$ cat src/rtl/avr_stage_sequencer_if.sv
// Bundle of run control, program-memory, ALU/decoder and stage-enable signals around avr_stage_sequencer.
// With SEQ_PERF_EN defined the bundle also carries instr_count and stall_count.
interface avr_stage_sequencer_if #(
    parameter int PC_W = 8
);
    logic            run;
    logic            mem_ready;
    logic [15:0]     instruction;
    logic            branch_taken;
    logic [PC_W-1:0] branch_target;
    logic            wb_needed;
    logic            en_Fetch;
    logic            en_Decode;
    logic            en_Execute;
    logic            en_Writeback;
    logic [PC_W-1:0] pc;
    logic [15:0]     ir;
    logic            halted;
    logic [2:0]      state;
`ifdef SEQ_PERF_EN
    logic [15:0]     instr_count;
    logic [15:0]     stall_count;
`endif

    modport master (
        input  run, mem_ready, instruction, branch_taken, branch_target, wb_needed,
        output en_Fetch, en_Decode, en_Execute, en_Writeback, pc, ir, halted, state
`ifdef SEQ_PERF_EN
        , output instr_count, stall_count
`endif
    );

    modport slave (
        output run, mem_ready, instruction, branch_taken, branch_target, wb_needed,
        input  en_Fetch, en_Decode, en_Execute, en_Writeback, pc, ir, halted, state
`ifdef SEQ_PERF_EN
        , input instr_count, stall_count
`endif
    );
endinterface

$ cat src/rtl/avr_stage_sequencer.sv
// Multi-cycle fetch/decode/execute/writeback sequencer owning pc and ir for the AVR-style core.
// Optional SEQ_PERF_EN adds saturating instr_count and stall_count counters.
module avr_stage_sequencer #(
    parameter int              PC_W        = 8,
    parameter logic [PC_W-1:0] RESET_PC    = '0,
    parameter logic [15:0]     HALT_OPCODE = 16'h9598
) (
    input logic clk,
    input logic rst,
    avr_stage_sequencer_if.master bus
);
    localparam logic [2:0] S_IDLE      = 3'd0;
    localparam logic [2:0] S_FETCH     = 3'd1;
    localparam logic [2:0] S_DECODE    = 3'd2;
    localparam logic [2:0] S_EXECUTE   = 3'd3;
    localparam logic [2:0] S_WRITEBACK = 3'd4;
    localparam logic [2:0] S_HALT      = 3'd5;

    logic [2:0]      state_q;
    logic [PC_W-1:0] pc_q;
    logic [15:0]     ir_q;
    logic            halted_q;

    // Memory handshake: FETCH holds en_Fetch as the request; the word is taken
    // on any edge where mem_ready=1 in FETCH, with no limit on wait cycles.
    always_ff @(posedge clk) begin
        if (rst) begin
            state_q  <= S_IDLE;
            pc_q     <= RESET_PC;
            ir_q     <= 16'h0000;
            halted_q <= 1'b0;
        end else begin
            case (state_q)
                S_IDLE: begin
                    if (bus.run) state_q <= S_FETCH;
                end
                S_FETCH: begin
                    if (bus.mem_ready) begin
                        ir_q    <= bus.instruction;
                        state_q <= S_DECODE;
                    end
                end
                S_DECODE: begin
                    if (ir_q == HALT_OPCODE) begin
                        state_q  <= S_HALT;
                        halted_q <= 1'b1;
                    end else begin
                        state_q <= S_EXECUTE;
                    end
                end
                S_EXECUTE: begin
                    pc_q <= bus.branch_taken ? bus.branch_target : pc_q + PC_W'(1);
                    if (bus.wb_needed)  state_q <= S_WRITEBACK;
                    else if (bus.run)   state_q <= S_FETCH;
                    else                state_q <= S_IDLE;
                end
                S_WRITEBACK: begin
                    state_q <= bus.run ? S_FETCH : S_IDLE;
                end
                S_HALT: begin
                    state_q <= S_HALT;
                end
                default: begin
                    state_q <= S_IDLE;
                end
            endcase
        end
    end

    assign bus.en_Fetch     = (state_q == S_FETCH);
    assign bus.en_Decode    = (state_q == S_DECODE);
    assign bus.en_Execute   = (state_q == S_EXECUTE);
    assign bus.en_Writeback = (state_q == S_WRITEBACK);
    assign bus.pc           = pc_q;
    assign bus.ir           = ir_q;
    assign bus.halted       = halted_q;
    assign bus.state        = state_q;

`ifdef SEQ_PERF_EN
    logic [15:0] instr_cnt_q;
    logic [15:0] stall_cnt_q;

    // Halt instructions leave DECODE towards HALT and so never bump instr_count.
    always_ff @(posedge clk) begin
        if (rst) begin
            instr_cnt_q <= 16'h0000;
            stall_cnt_q <= 16'h0000;
        end else begin
            if (state_q == S_DECODE && ir_q != HALT_OPCODE && instr_cnt_q != 16'hFFFF)
                instr_cnt_q <= instr_cnt_q + 16'd1;
            if (state_q == S_FETCH && !bus.mem_ready && stall_cnt_q != 16'hFFFF)
                stall_cnt_q <= stall_cnt_q + 16'd1;
        end
    end

    assign bus.instr_count = instr_cnt_q;
    assign bus.stall_count = stall_cnt_q;
`endif
endmodule

$ cat src/flat_wrapper.sv
// flat-port wrapper written by rule: the top's interface ports become plain ports
module avr_stage_sequencer_flat 
#(
    parameter int              PC_W        = 8,
    parameter logic [PC_W-1:0] RESET_PC    = '0,
    parameter logic [15:0]     HALT_OPCODE = 16'h9598
)
  (clk, rst, bus_run, bus_mem_ready, bus_instruction, bus_branch_taken, bus_branch_target, bus_wb_needed, bus_en_Fetch, bus_en_Decode, bus_en_Execute, bus_en_Writeback, bus_pc, bus_ir, bus_halted, bus_state);
  avr_stage_sequencer_if #(.PC_W(PC_W)) bus_i ();
  input logic clk;
  input logic rst;
  input wire logic [$bits(bus_i.run)-1:0] bus_run;
  input wire logic [$bits(bus_i.mem_ready)-1:0] bus_mem_ready;
  input wire logic [$bits(bus_i.instruction)-1:0] bus_instruction;
  input wire logic [$bits(bus_i.branch_taken)-1:0] bus_branch_taken;
  input wire logic [$bits(bus_i.branch_target)-1:0] bus_branch_target;
  input wire logic [$bits(bus_i.wb_needed)-1:0] bus_wb_needed;
  output wire logic [$bits(bus_i.en_Fetch)-1:0] bus_en_Fetch;
  output wire logic [$bits(bus_i.en_Decode)-1:0] bus_en_Decode;
  output wire logic [$bits(bus_i.en_Execute)-1:0] bus_en_Execute;
  output wire logic [$bits(bus_i.en_Writeback)-1:0] bus_en_Writeback;
  output wire logic [$bits(bus_i.pc)-1:0] bus_pc;
  output wire logic [$bits(bus_i.ir)-1:0] bus_ir;
  output wire logic [$bits(bus_i.halted)-1:0] bus_halted;
  output wire logic [$bits(bus_i.state)-1:0] bus_state;
  assign bus_i.run = bus_run;
  assign bus_i.mem_ready = bus_mem_ready;
  assign bus_i.instruction = bus_instruction;
  assign bus_i.branch_taken = bus_branch_taken;
  assign bus_i.branch_target = bus_branch_target;
  assign bus_i.wb_needed = bus_wb_needed;
  assign bus_en_Fetch = bus_i.en_Fetch;
  assign bus_en_Decode = bus_i.en_Decode;
  assign bus_en_Execute = bus_i.en_Execute;
  assign bus_en_Writeback = bus_i.en_Writeback;
  assign bus_pc = bus_i.pc;
  assign bus_ir = bus_i.ir;
  assign bus_halted = bus_i.halted;
  assign bus_state = bus_i.state;
  avr_stage_sequencer #(.PC_W(PC_W), .RESET_PC(RESET_PC), .HALT_OPCODE(HALT_OPCODE)) u_core (.clk(clk), .rst(rst), .bus(bus_i));
endmodule
$ cat config.mk
export PLATFORM = asap7
export DESIGN_NAME = avr_stage_sequencer_flat
export DESIGN_NICKNAME = d
export VERILOG_FILES = /design/src/rtl/avr_stage_sequencer_if.sv /design/src/rtl/avr_stage_sequencer.sv /design/src/flat_wrapper.sv
export SDC_FILE = /design/constraint.sdc
export NUM_CORES = 1
export LEC_CHECK = 0
export ABC_CLOCK_PERIOD_IN_PS = 230
export BUFFER_PORTS_ARGS = -buffer_cell BUFx2_ASAP7_75t_R
export CORE_AREA = 2.5 2.5 9.5 9.7
export CORNER = TC
export DETAILED_ROUTE_END_ITERATION = 10
export DIE_AREA = 0 0 12 12.2
export GPL_ROUTABILITY_DRIVEN = 0
export PLACE_DENSITY = 0.75
export SLEW_MARGIN = 15
export SYNTH_ARGS = -nofsm -noshare
export SYNTH_HDL_FRONTEND = slang
export SYNTH_SLANG_ARGS = --single-unit
export TNS_END_PERCENT = 30
$ cat constraint.sdc
# times in ps, capacitances in fF
create_clock -name clk -period 230 [get_ports clk]
set_clock_uncertainty 5 [all_clocks]
set_input_delay 57.5 -clock clk [delete_from_list [all_inputs] [get_ports clk]]
set_output_delay 57.5 -clock clk [all_outputs]
set_load 10 [all_outputs]
==> results of run 1 <==
==> cell families after synthesis <==
family                 Yosys count  share of synthesized area
and+or+nand+nor                 37                      0.164
DFF                             28                      0.386
AOI/OAI and AO/OA               65                      0.319
buffers and inverters           49                      0.130
==> power breakdown <==
| group | total (mW) | internal (mW) | switching, mW |
|---|---|---|---|
| clock network | 0.0663 | 0.0215 | 0.0448 |
| registers | 0.170 | 0.162 | 0.00759 |
| logic | 0.207 | 0.0955 | 0.111 |
==> layer usage <==
metal | routed length [um] | track usage | vias up
M7 | 0 | 0 | -
M6 | 0 | 0 | 0
M5 | 43 | 0.0226 | 0
M4 | 89 | 0.0314 | 29
M3 | 269 | 0.0888 | 144
M2 | 223 | 0.0967 | 1013
M1 | - | - | 797
==> Yosys cell counts <==
| cell | n |
|---|---|
| INVx1 | 33 |
| AO21x1 | 31 |
| DFFHQNx1 | 28 |
| OA211x2 | 18 |
| AND3x1 | 9 |
| OR3x1 | 6 |
| AOI21x1 | 5 |
| BUFx2 | 5 |
| AND4x1 | 4 |
| INVx2 | 4 |
| NAND2x1 | 4 |
| OA21x2 | 4 |
| AND2x2 | 3 |
| BUFx3 | 3 |
| OR4x1 | 3 |
| AO221x1 | 2 |
| AO22x1 | 2 |
| AO32x1 | 2 |
| NOR2x1 | 2 |
| OR4x2 | 2 |
| AND3x2 | 1 |
| AND4x2 | 1 |
| AND5x1 | 1 |
| BUFx4 | 1 |
| BUFx4f | 1 |
| BUFx6f | 1 |
| INVx4 | 1 |
| OAI22x1 | 1 |
| OR2x2 | 1 |
==> through the flow <==
step | util | worst slack [ps] | cells
2_1_floorplan | - | -24.0 | 179
5_1_grt | 0.706 | -55.2 | 317
3_3_place_gp | 0.602 | -23.0 | 296
4_1_cts | 0.668 | -47.6 | 311
3_5_place_dp | 0.602 | -26.3 | 296
6_report | 0.706 | -47.9 | 317
==> sequential cells by signal (all words and copies together) (netlist names) <==
signal / flops
u_core.bus.state: 3
u_core.bus.pc: 8
u_core.bus.halted: 1
u_core.bus.ir: 16
==> layout make-up <==
class,count,share of cell area
Multi-Input combinational cell,103,0.320
Sequential cell,28,0.248
Inverter,38,0.0638
Tap cell,50,0.0443
Timing Repair Buffer,94,0.313
Clock buffer,4,0.0102
==> worst max-delay path, cell delays in order, from the launching register on <==
cell,delay [ps]
DFFHQNx2,77
INVx4,11
OR3x1,38
INVx3,12
BUFx6f,23
==> cells in the final DEF, fill, tap and decap left out, drive strengths merged, types with 4 or more instances in the layout <==
cell,count
DFFHQN,28
AO21,31
AND3,10
AOI21,5
OR3,6
AND4,5
OA211,18
BUF,98
OA21,4
INV,38
OR4,5
NAND2,5
==> timing repair <==
action | 4_1_cts | 5_1_grt
gates resized for setup | 72 | 47
setup buffers | 11 | 5
endpoints found under the setup margin | 43 | 58
gates cloned | 0 | 2
pin swaps | 18 | 8
==> worst paths after layout <==
check / from / end / cells after the start
worst max register to register: u_core.bus.state[2]$_SDFFE_PP0P_ / u_core.bus.pc[0]$_SDFFE_PP0P_ / 7
worst min-delay path: rst / u_core.bus.pc[5]$_SDFFE_PP0P_ / 2
worst max-delay path: u_core.bus.state[2]$_SDFFE_PP0P_ / bus_en_Execute / 4
worst min register to register: u_core.bus.halted$_SDFFE_PP0P_ / u_core.bus.halted$_SDFFE_PP0P_ / 2
==> impl_results.md, run 1 <==
- Status: finished, violations left
- Failing checks: setup timing
- Pre-Repair DR Iteration Count: 4
- Filler cells: 223
- ANT nets after route: 0
- Width of the die: 12 um
- Congestion Overflow GR: 0
- Core area: 46.7 um2
- Largest net degree at the start of global routing: 19
- Final slew viol count: 0
- Worst Hold Class: in2reg
- P&R area growth vs syn: 55.8%
- CTS tree: built
- Number of I/O pins: 62
- Yosys Warn Count: 1
- Clk Latency, worst-skew pair: 53 ps
- Die H: 12.2 um
- Setup TNS: -303 ps
- Tot Pwr: 0.443 mW
- Syn Inst Count: 179
- Fmax: 3600 MHz
- Initial drt markers: 69
- Share of cells above drive strength 1: 0.558
- Hpwl dp: 466 um
- Final hold vios: 0
- Leading area contributor after synthesis: DFFHQNx1
- Initial Util: 0.453
- Cts bufs inserted: 3
- Final min period: ~280 ps
- Clock-pin slew on the worst setup and hold paths: 49 ps
- Total number of vias: approximately 2000
- Hold buffers post-CTS: 0
- Peak VDD IR: 3.64 mV
- Slew @ Worst Pin: 77.0 ps
- Avg Synthesized Cell Area: 0.118 um2
- Crit path arrival time: 215 ps
- Post-DR wirelength/cell: 1.97 um
- Clk sink count: 28
- Cell Area, Synth: 21.1 um2
- Top post-synthesis cells by area: DFFHQNx1 (39%), AO21x1 (13%), OA211x2 (9.9%)
- Number of global-route vias before repair: 1852
- Storage cell area: 8.18 um2
- Seq cells post-synth: 28
- H-tree levels: 1
- Syn Nets: approximately 210
- Final setup vio count: 18
- All-Layer GR Usage: 0.0487
- First-pass GRT wire length: around 940 um
- Worst Setup Start Kind: flop
- Layout net count: 298
- Root Driver: BUFx2
- Cell area after layout: about 33 um2
- Drc violations: 0
- Pwr per Cell Area: 13500 nW/um2
- Yosys cell types: 29
- Seq/Total Area, Yosys: 0.386
- CP Max Fanout: 3
- Max clock buf depth: 2
- Multi-input gate area: 10.5 um2
- Port Buf Inserts: 61
- Tcrit/Tclk final: 1.21
- Critical path class: reg2out
- Leakage: around 40 nW
- Max-Cap Viols: 0
- Routed wire length: 625 um
- WHS: 5.76 ps
- FP Rows: 25
- Die Area: 146 um2
- Unrepaired setup endpoints after global routing: yes
- Cell Area, Placed: 28.1 um2
- Ant diodes: 0
- R2R setup slack: -14 ps
- Setup ws final: -47.9 ps
- Slew margin rel.: 0.759
- Req. time, crit path: 168 ps
- Yosys top cell area share: 0.386
- CP endpoint kind: output pin
- Routed vias/inst: 6.26
Power figures use the tool's default switching activity.
==> inputs of run 2 (changes only) <==
--- a/config.mk
+++ b/config.mk
@@ -13,6 +13,7 @@
 export DIE_AREA = 0 0 12 12.2
 export GPL_ROUTABILITY_DRIVEN = 0
 export PLACE_DENSITY = 0.75
+export SKIP_LAST_GASP = 1
 export SLEW_MARGIN = 15
 export SYNTH_ARGS = -nofsm -noshare
 export SYNTH_HDL_FRONTEND = slang
==> run 2 against run 1 <==
The flow still finishes with violations (setup timing). Sequential share of layout area grew 0.98 points. Power fell by 3.2%. Via count rose by 0.71%. Setup slack improved by 0.53 ps. Sequential cell count did not move. First-iteration DRC count fell by 29%. Count of clock-buffer cells in the layout is the same. Non-clock buffer count up 1. Die area is the same. Largest power group unchanged.
==> impl_results.md, run 2 (synthesis gave the netlist of run 1 again) <==
- Cts bufs inserted: 3 (unchanged)
- Pwr per Cell Area: 13500 nW/um2 (+0.60%)
- Initial drt markers: 49 (-29%)
- Dpl cells: 296 (unchanged)
- Req. time, crit path: 168 ps (about the same)
- Setup TNS: -380 ps (-76.8 ps)
- Routed wire length: 619 um (-0.96%)
- WL M4: 86 um (-3.4%)
- Status: finished, violations left
- Number of I/O pins: 62 (unchanged)
- Logic pwr share: 0.450 (-0.017)
- Failing checks: setup timing
- Tot Pwr: 0.429 mW (-3.2%)
- Port Buf Inserts: 61 (unchanged)
- Hpwl dp: 466 um (unchanged)
- CP endpoint kind: output pin
- Cell Area, Placed: 28.1 um2 (unchanged)
- Clk sink count: 28 (unchanged)
- CP Max Fanout: 3 (unchanged)
- Commonest cells after routing, fill and taps aside: BUFx2 (50), AO21x1 (31), INVx1 (28), DFFHQNx1 (27), BUFx3 (26)
- Number of flip-flops in the largest register: 16 (unchanged)
- Commonest non-fill, non-tap cell in the layout: BUFx2
- Worst Hold Class: in2reg
- Fmax: 3600 MHz (+0.19%)
- Unrepaired setup endpoints after global routing: yes
- Die H: 12.2 um (unchanged)
- Clk Latency, worst-skew pair: 53 ps (about the same)
- Layout net count: 299 (+0.34%)
- Max-Cap Viols: 0 (unchanged)
- Sequential power share: 0.395 (+0.011)
- Crit path arrival time: 215 ps (about the same)
- Root Driver: BUFx2
- Setup ws final: -47.4 ps (+0.533 ps)
- Die Area: 146 um2 (unchanged)
- M3 WL: 268 um (-0.37%)
- H-tree levels: 1 (unchanged)
- Tcrit/Tclk final: 1.21 (-0.00232)
- CTS tree: built
- Max clock buf depth: 2 (unchanged)
- Final min period: 277 ps (-0.533 ps)
- Routed vias/inst: 6.28 (+0.39%)
- Final slew viol count: 0 (unchanged)
- Non-filler cells, final: 318 (+0.32%)
- Ant diodes: 0 (unchanged)
- Cell area after layout: 31.7 um2 (-3.8%)
- Final setup vio count: 42 (+24)
- Internal power: 0.268 mW (-4.0%)
- M2 WL: 224 um (+0.45%)
- Congestion Overflow GR: 0 (unchanged)
- Largest net degree at the start of global routing: 19 (unchanged)
- ANT nets after route: 0 (unchanged)
- Total number of vias: 1997 (+0.71%)
- Clock Power Share: 0.154 (+0.004)
- Pre-Repair DR Iteration Count: 4 (unchanged)
- Cell Chain, Critical Path: INVx4, OR3x1, INVx3, BUFx6f
- Crit-path slowest cell: DFFHQNx2
- Worst path max stage delay: 77 ps (about the same)
- Width of the die: 12 um (unchanged)
- P&R area growth vs syn: 49.9%
- Critical path class: reg2out
- Hold buffers post-CTS: 0 (unchanged)
- Final hold vios: 0 (unchanged)
- Net Switching: 0.160 mW (-2.0%)
- All-Layer GR Usage: 0.0490 (+0.000232)
- Drc violations: 0 (unchanged)
- Clock-pin slew on the worst setup and hold paths: 49 ps (about the same)
- First-pass GRT wire length: 943 um (+0.43%)
- Core area: 46.7 um2 (unchanged)
- Number of global-route vias before repair: 1849 (-0.16%)
- Uppermost layer routed: M5
- Post-DR wirelength/cell: 1.95 um (-1.3%)
- Sw Ratio: 0.374 (+0.00482)
- Worst Setup Start Kind: flop
- FP Rows: 25 (unchanged)
- Initial Util: 0.453 (unchanged)
- Slew margin rel.: 0.763 (+0.00340)
- Leakage: 36.2 nW (-9.6%)
- Peak VDD IR: 3.60 mV (-1.1%)
- Share of cells above drive strength 1: 0.530 (-0.0282)
- Slew @ Worst Pin: 75.9 ps (-1.09 ps)
## run 2: changes by cell type in the layout (fill, tap and decap cells not counted)
cell     before  now
BUFx2        32   50
BUFx6f       33   18
INVx1        22   28
INVx2         9    4
AND3x1        7    8
AND3x2        2    1
BUFx3        27   26
BUFx4f        3    2
INVx3         4    3
NAND2x1       3    4
NAND2x2       2    1
## run 2: per-stage QoR
step	worst slack [ps]	util	hold slack, ps
floorplan	-24.0	-	47.2
detailed placement	-26.3	0.602	61.7
global route	-55.2	0.679	4.39
finish	-47.4	0.679	4.90
CTS	-47.6	0.656	3.61
global placement	-23.0	0.602	61.7
## run 2: cell type report
| class | count | area (um2) |
|---|---|---|
| repair buffers | 95 | 9.23 |
| clock buffers | 4 | 0.335 |
| well taps | 50 | 1.46 |
| flip-flops and latches | 28 | 8.18 |
| multi-input cells | 103 | 10.5 |
| fillers | 236 | 15.0 |
| inverters | 38 | 2.00 |
## run 2: path summary, 6_finish.rpt
path,cells after the start,start,end,slack [ps]
min reg2reg,2,u_core.bus.halted$_SDFFE_PP0P_,u_core.bus.halted$_SDFFE_PP0P_,62
min,2,rst,u_core.bus.pc[5]$_SDFFE_PP0P_,5
max,4,u_core.bus.state[2]$_SDFFE_PP0P_,bus_en_Execute,-47
max reg2reg,5,u_core.bus.pc[1]$_SDFFE_PP0P_,u_core.bus.pc[7]$_SDFFE_PP0P_,-14
## run 2: layer usage
layer,up-vias,track usage
M1,799,-
M2,1022,0.0979
M3,147,0.0880
M4,29,0.0324
M5,0,0.0226
M6,0,0
M7,-,0
## run 2: repair_timing
action,CTS,global route
cloned,0,2
setup endpoints to repair,43,58
resized for setup,45,16
setup buffers,11,6
endpoints found under the hold margin,0,0
pin swaps,6,8
## run 2: power groups by stage
stage / clock network [mW] / logic [mW] / registers [mW]
finish: 0.0662 / 0.193 / 0.170
global route: 0.0702 / 0.200 / 0.170
CTS: 0.0674 / 0.185 / 0.170
detailed placement: 0 / 0.166 / 0.176
global placement: 0 / 0.166 / 0.176
floorplan: 0 / 0.133 / 0.176
## run 2: worst max-delay path, delay by kind of cell, from the launching register on
| kind | cells | cell delay [ps] |
|---|---|---|
| buf+inv | 3 | 45 |
| flops | 1 | 77 |
| simple gates | 1 | 38 |
==> inputs of run 3 (changes only) <==
--- a/config.mk
+++ b/config.mk
@@ -7,10 +7,11 @@
 export LEC_CHECK = 0
 export ABC_CLOCK_PERIOD_IN_PS = 230
 export BUFFER_PORTS_ARGS = -buffer_cell BUFx2_ASAP7_75t_R
-export CORE_AREA = 2.5 2.5 9.5 9.7
+export CAP_MARGIN = 10
+export CORE_AREA = 1 1 8 8.2
 export CORNER = TC
 export DETAILED_ROUTE_END_ITERATION = 10
-export DIE_AREA = 0 0 12 12.2
+export DIE_AREA = 0 0 9 9.2
 export GPL_ROUTABILITY_DRIVEN = 0
 export PLACE_DENSITY = 0.75
 export SKIP_LAST_GASP = 1
==> constraint.sdc (replaced) <==
# times in ps, capacitances in fF
create_clock -name clk -period 230 [get_ports clk]
set_clock_uncertainty 5 [all_clocks]
set_input_delay 57.5 -clock clk [delete_from_list [all_inputs] [get_ports clk]]
set_output_delay 57.5 -clock clk [all_outputs]
set_load 5 [all_outputs]
==> run 3 against run 2 <==
The flow still finishes with violations (setup timing). First-iteration DRC count decreased by 10%. Critical path depth stayed put. Sequential share of layout area grew 1.6 points. Count of clock-buffer cells in the layout is 1 lower. Combinational power fell by 22%. Die area decreased by 43%. Register-to-register slack worse by 9.5 ps. Power fell by 12%. Core utilization fell by 7.1 points. Via count decreased by 2.0%. Wire length down 23%. Final cell count is 1.3% lower. Highest routed layer unchanged.
==> impl_results.md, run 3 (synthesis gave the netlist of run 1 again) <==
- Port Buf Inserts: 61 (unchanged)
- Initial drt markers: 44 (-10%)
- Worst Hold Class: in2reg
- Largest net degree at the start of global routing: 23 (+4)
- All-Layer GR Usage: 0.0706 (+0.0216)
- Max-Cap Viols: 0 (unchanged)
- Final setup vio count: 36 (-14%)
- Final hold vios: 0 (unchanged)
- Hold buffers post-CTS: 0 (unchanged)
- Slew margin rel.: 0.811 (+0.0485)
- Share of cells above drive strength 1: 0.504 (-0.0260)
- Cts bufs inserted: 3 (unchanged)
- Worst Setup Start Kind: flop
- Leakage: 30.5 nW (-16%)
- Setup TNS: -687 ps (-307 ps)
- First-pass GRT wire length: 760 um (-19%)
- Post-DR wirelength/cell: 1.52 um (-22%)
- ANT nets after route: 0 (unchanged)
- Crit path arrival time: 211 ps (-3 ps)
- Congestion Overflow GR: 0 (unchanged)
- Dpl ws: -18.9 ps (+7.39 ps)
- Slew @ Worst Pin: 60.4 ps (-15.5 ps)
- Cell Chain, Critical Path: INVx2, OR3x1, INVx3, BUFx6f
- Worst Path Buf+Inv: 3 (unchanged)
- CP endpoint kind: output pin
- Drc violations: 0 (unchanged)
- Final design utilization: 0.608 (-0.0711)
- Failing checks: setup timing
- Tot Pwr: 0.378 mW (-12%)
- Cell Area, Placed: 28.0 um2 (-0.26%)
- Worst path max stage delay: 73 ps (-4 ps)
- Pre-Repair DR Iteration Count: 3 (-1)
- Cell area after layout: 29.7 um2 (-6.2%)
- Final slew viol count: 0 (unchanged)
- Req. time, crit path: 168 ps (about the same)
- Root Driver: BUFx2
- Width of the die: 9 um (-25%)
- Commonest non-fill, non-tap cell in the layout: BUFx2
- Top delay family on crit path: flip-flops
- P&R area growth vs syn: 40.7%
- Number of I/O pins: 62 (unchanged)
- Routed wire length: 478 um (-23%)
- Critical path class: reg2out
- Number of global-route vias before repair: 1881 (+1.7%)
- Fmax: 3650 MHz (+1.3%)
- Clk Latency, worst-skew pair: 52 ps (about the same)
- H-tree levels: 1 (unchanged)
- CTS tree: built
- Status: finished, violations left
- Core area: 48.9 um2 (+4.8%)
- Max clock buf depth: 2 (unchanged)
- Layout net count: 293 (-2.0%)
- Commonest cells after routing, fill and taps aside: BUFx2 (58), INVx1 (32), AO21x1 (31), DFFHQNx1 (28), BUFx3 (27)
- Crit-path slowest cell: DFFHQNx1
- Clock-pin slew on the worst setup and hold paths: 47 ps (-2 ps)
- Setup ws final: -44.0 ps (+3.43 ps)
- Clk sink count: 28 (unchanged)
- Total number of vias: 1958 (-2.0%)
- Number of flip-flops in the largest register: 16 (unchanged)
- Die Area: 82.8 um2 (-43%)
- Initial Util: 0.432 (-0.0208)
- FP Rows: 26 (+4.0%)
- CP Max Fanout: 3 (unchanged)
- Die H: 9.20 um (-25%)
- Ant diodes: 0 (unchanged)
- Pwr per Cell Area: 12700 nW/um2 (-6.1%)
- Tcrit/Tclk final: 1.19 (-0.0149)
- Peak VDD IR: 3.42 mV (-4.8%)
- Final min period: 274 ps (-3.43 ps)
- Unrepaired setup endpoints after global routing: yes
- Routed vias/inst: 6.24 (-0.70%)
- Hpwl dp: 370 um (-21%)
run 3: report_power, final:
part,total (mW),internal [mW],switching [mW]
logic,0.151,0.0739,0.0769
registers,0.168,0.162,0.00619
clock network,0.0585,0.0155,0.0430
total,0.378,0.252,0.126
run 3: metrics by stage:
| step | hold WS, ps | cells |
|---|---|---|
| after global placement | 61.9 | 300 |
| final | 7.07 | 314 |
| after CTS | 6.57 | 307 |
| after floorplan | 47.2 | 179 |
| after detailed placement | 62.2 | 300 |
| after global routing | 6.19 | 314 |
run 3: layout make-up:
| cell class | count | area, um2 |
|---|---|---|
| Tap cell | 52 | 1.52 |
| Multi-Input combinational cell | 102 | 10.4 |
| Clock inverter | 1 | 0.0729 |
| Timing Repair Buffer | 90 | 7.54 |
| Sequential cell | 28 | 8.16 |
| Clock buffer | 3 | 0.219 |
| Fill cell | 300 | 19.2 |
| Inverter | 38 | 1.82 |
run 3: repair_timing:
action | CTS | global route
pin swaps | 2 | 3
endpoints found under the setup margin | 15 | 25
setup buffers | 3 | 7
cloned | 0 | 0
resized for setup | 9 | 12
run 3: worst paths after layout:
kind	start	to	slack, ps	depth (start not counted)
hold reg to reg	u_core.bus.halted$_SDFFE_PP0P_	u_core.bus.halted$_SDFFE_PP0P_	61	2
setup reg to reg	u_core.bus.state[0]$_SDFFE_PP0P_	u_core.bus.ir[5]$_SDFFE_PP0P_	-24	7
hold / removal	rst	u_core.bus.pc[5]$_SDFFE_PP0P_	7	2
setup / recovery	u_core.bus.state[2]$_SDFFE_PP0P_	bus_en_Execute	-44	4
run 3: routing by layer:
layer / wire [um] / global-route usage / vias up / share of wire
M4: 49 / 0.0270 / 43 / 0.10
M5: 36 / 0.0381 / 0 / 0.075
M3: 216 / 0.135 / 136 / 0.45
M2: 176 / 0.147 / 993 / 0.37
M6: 0 / 0 / 0 / 0
M1: - / - / 786 / -
M7: 0 / 0 / - / 0
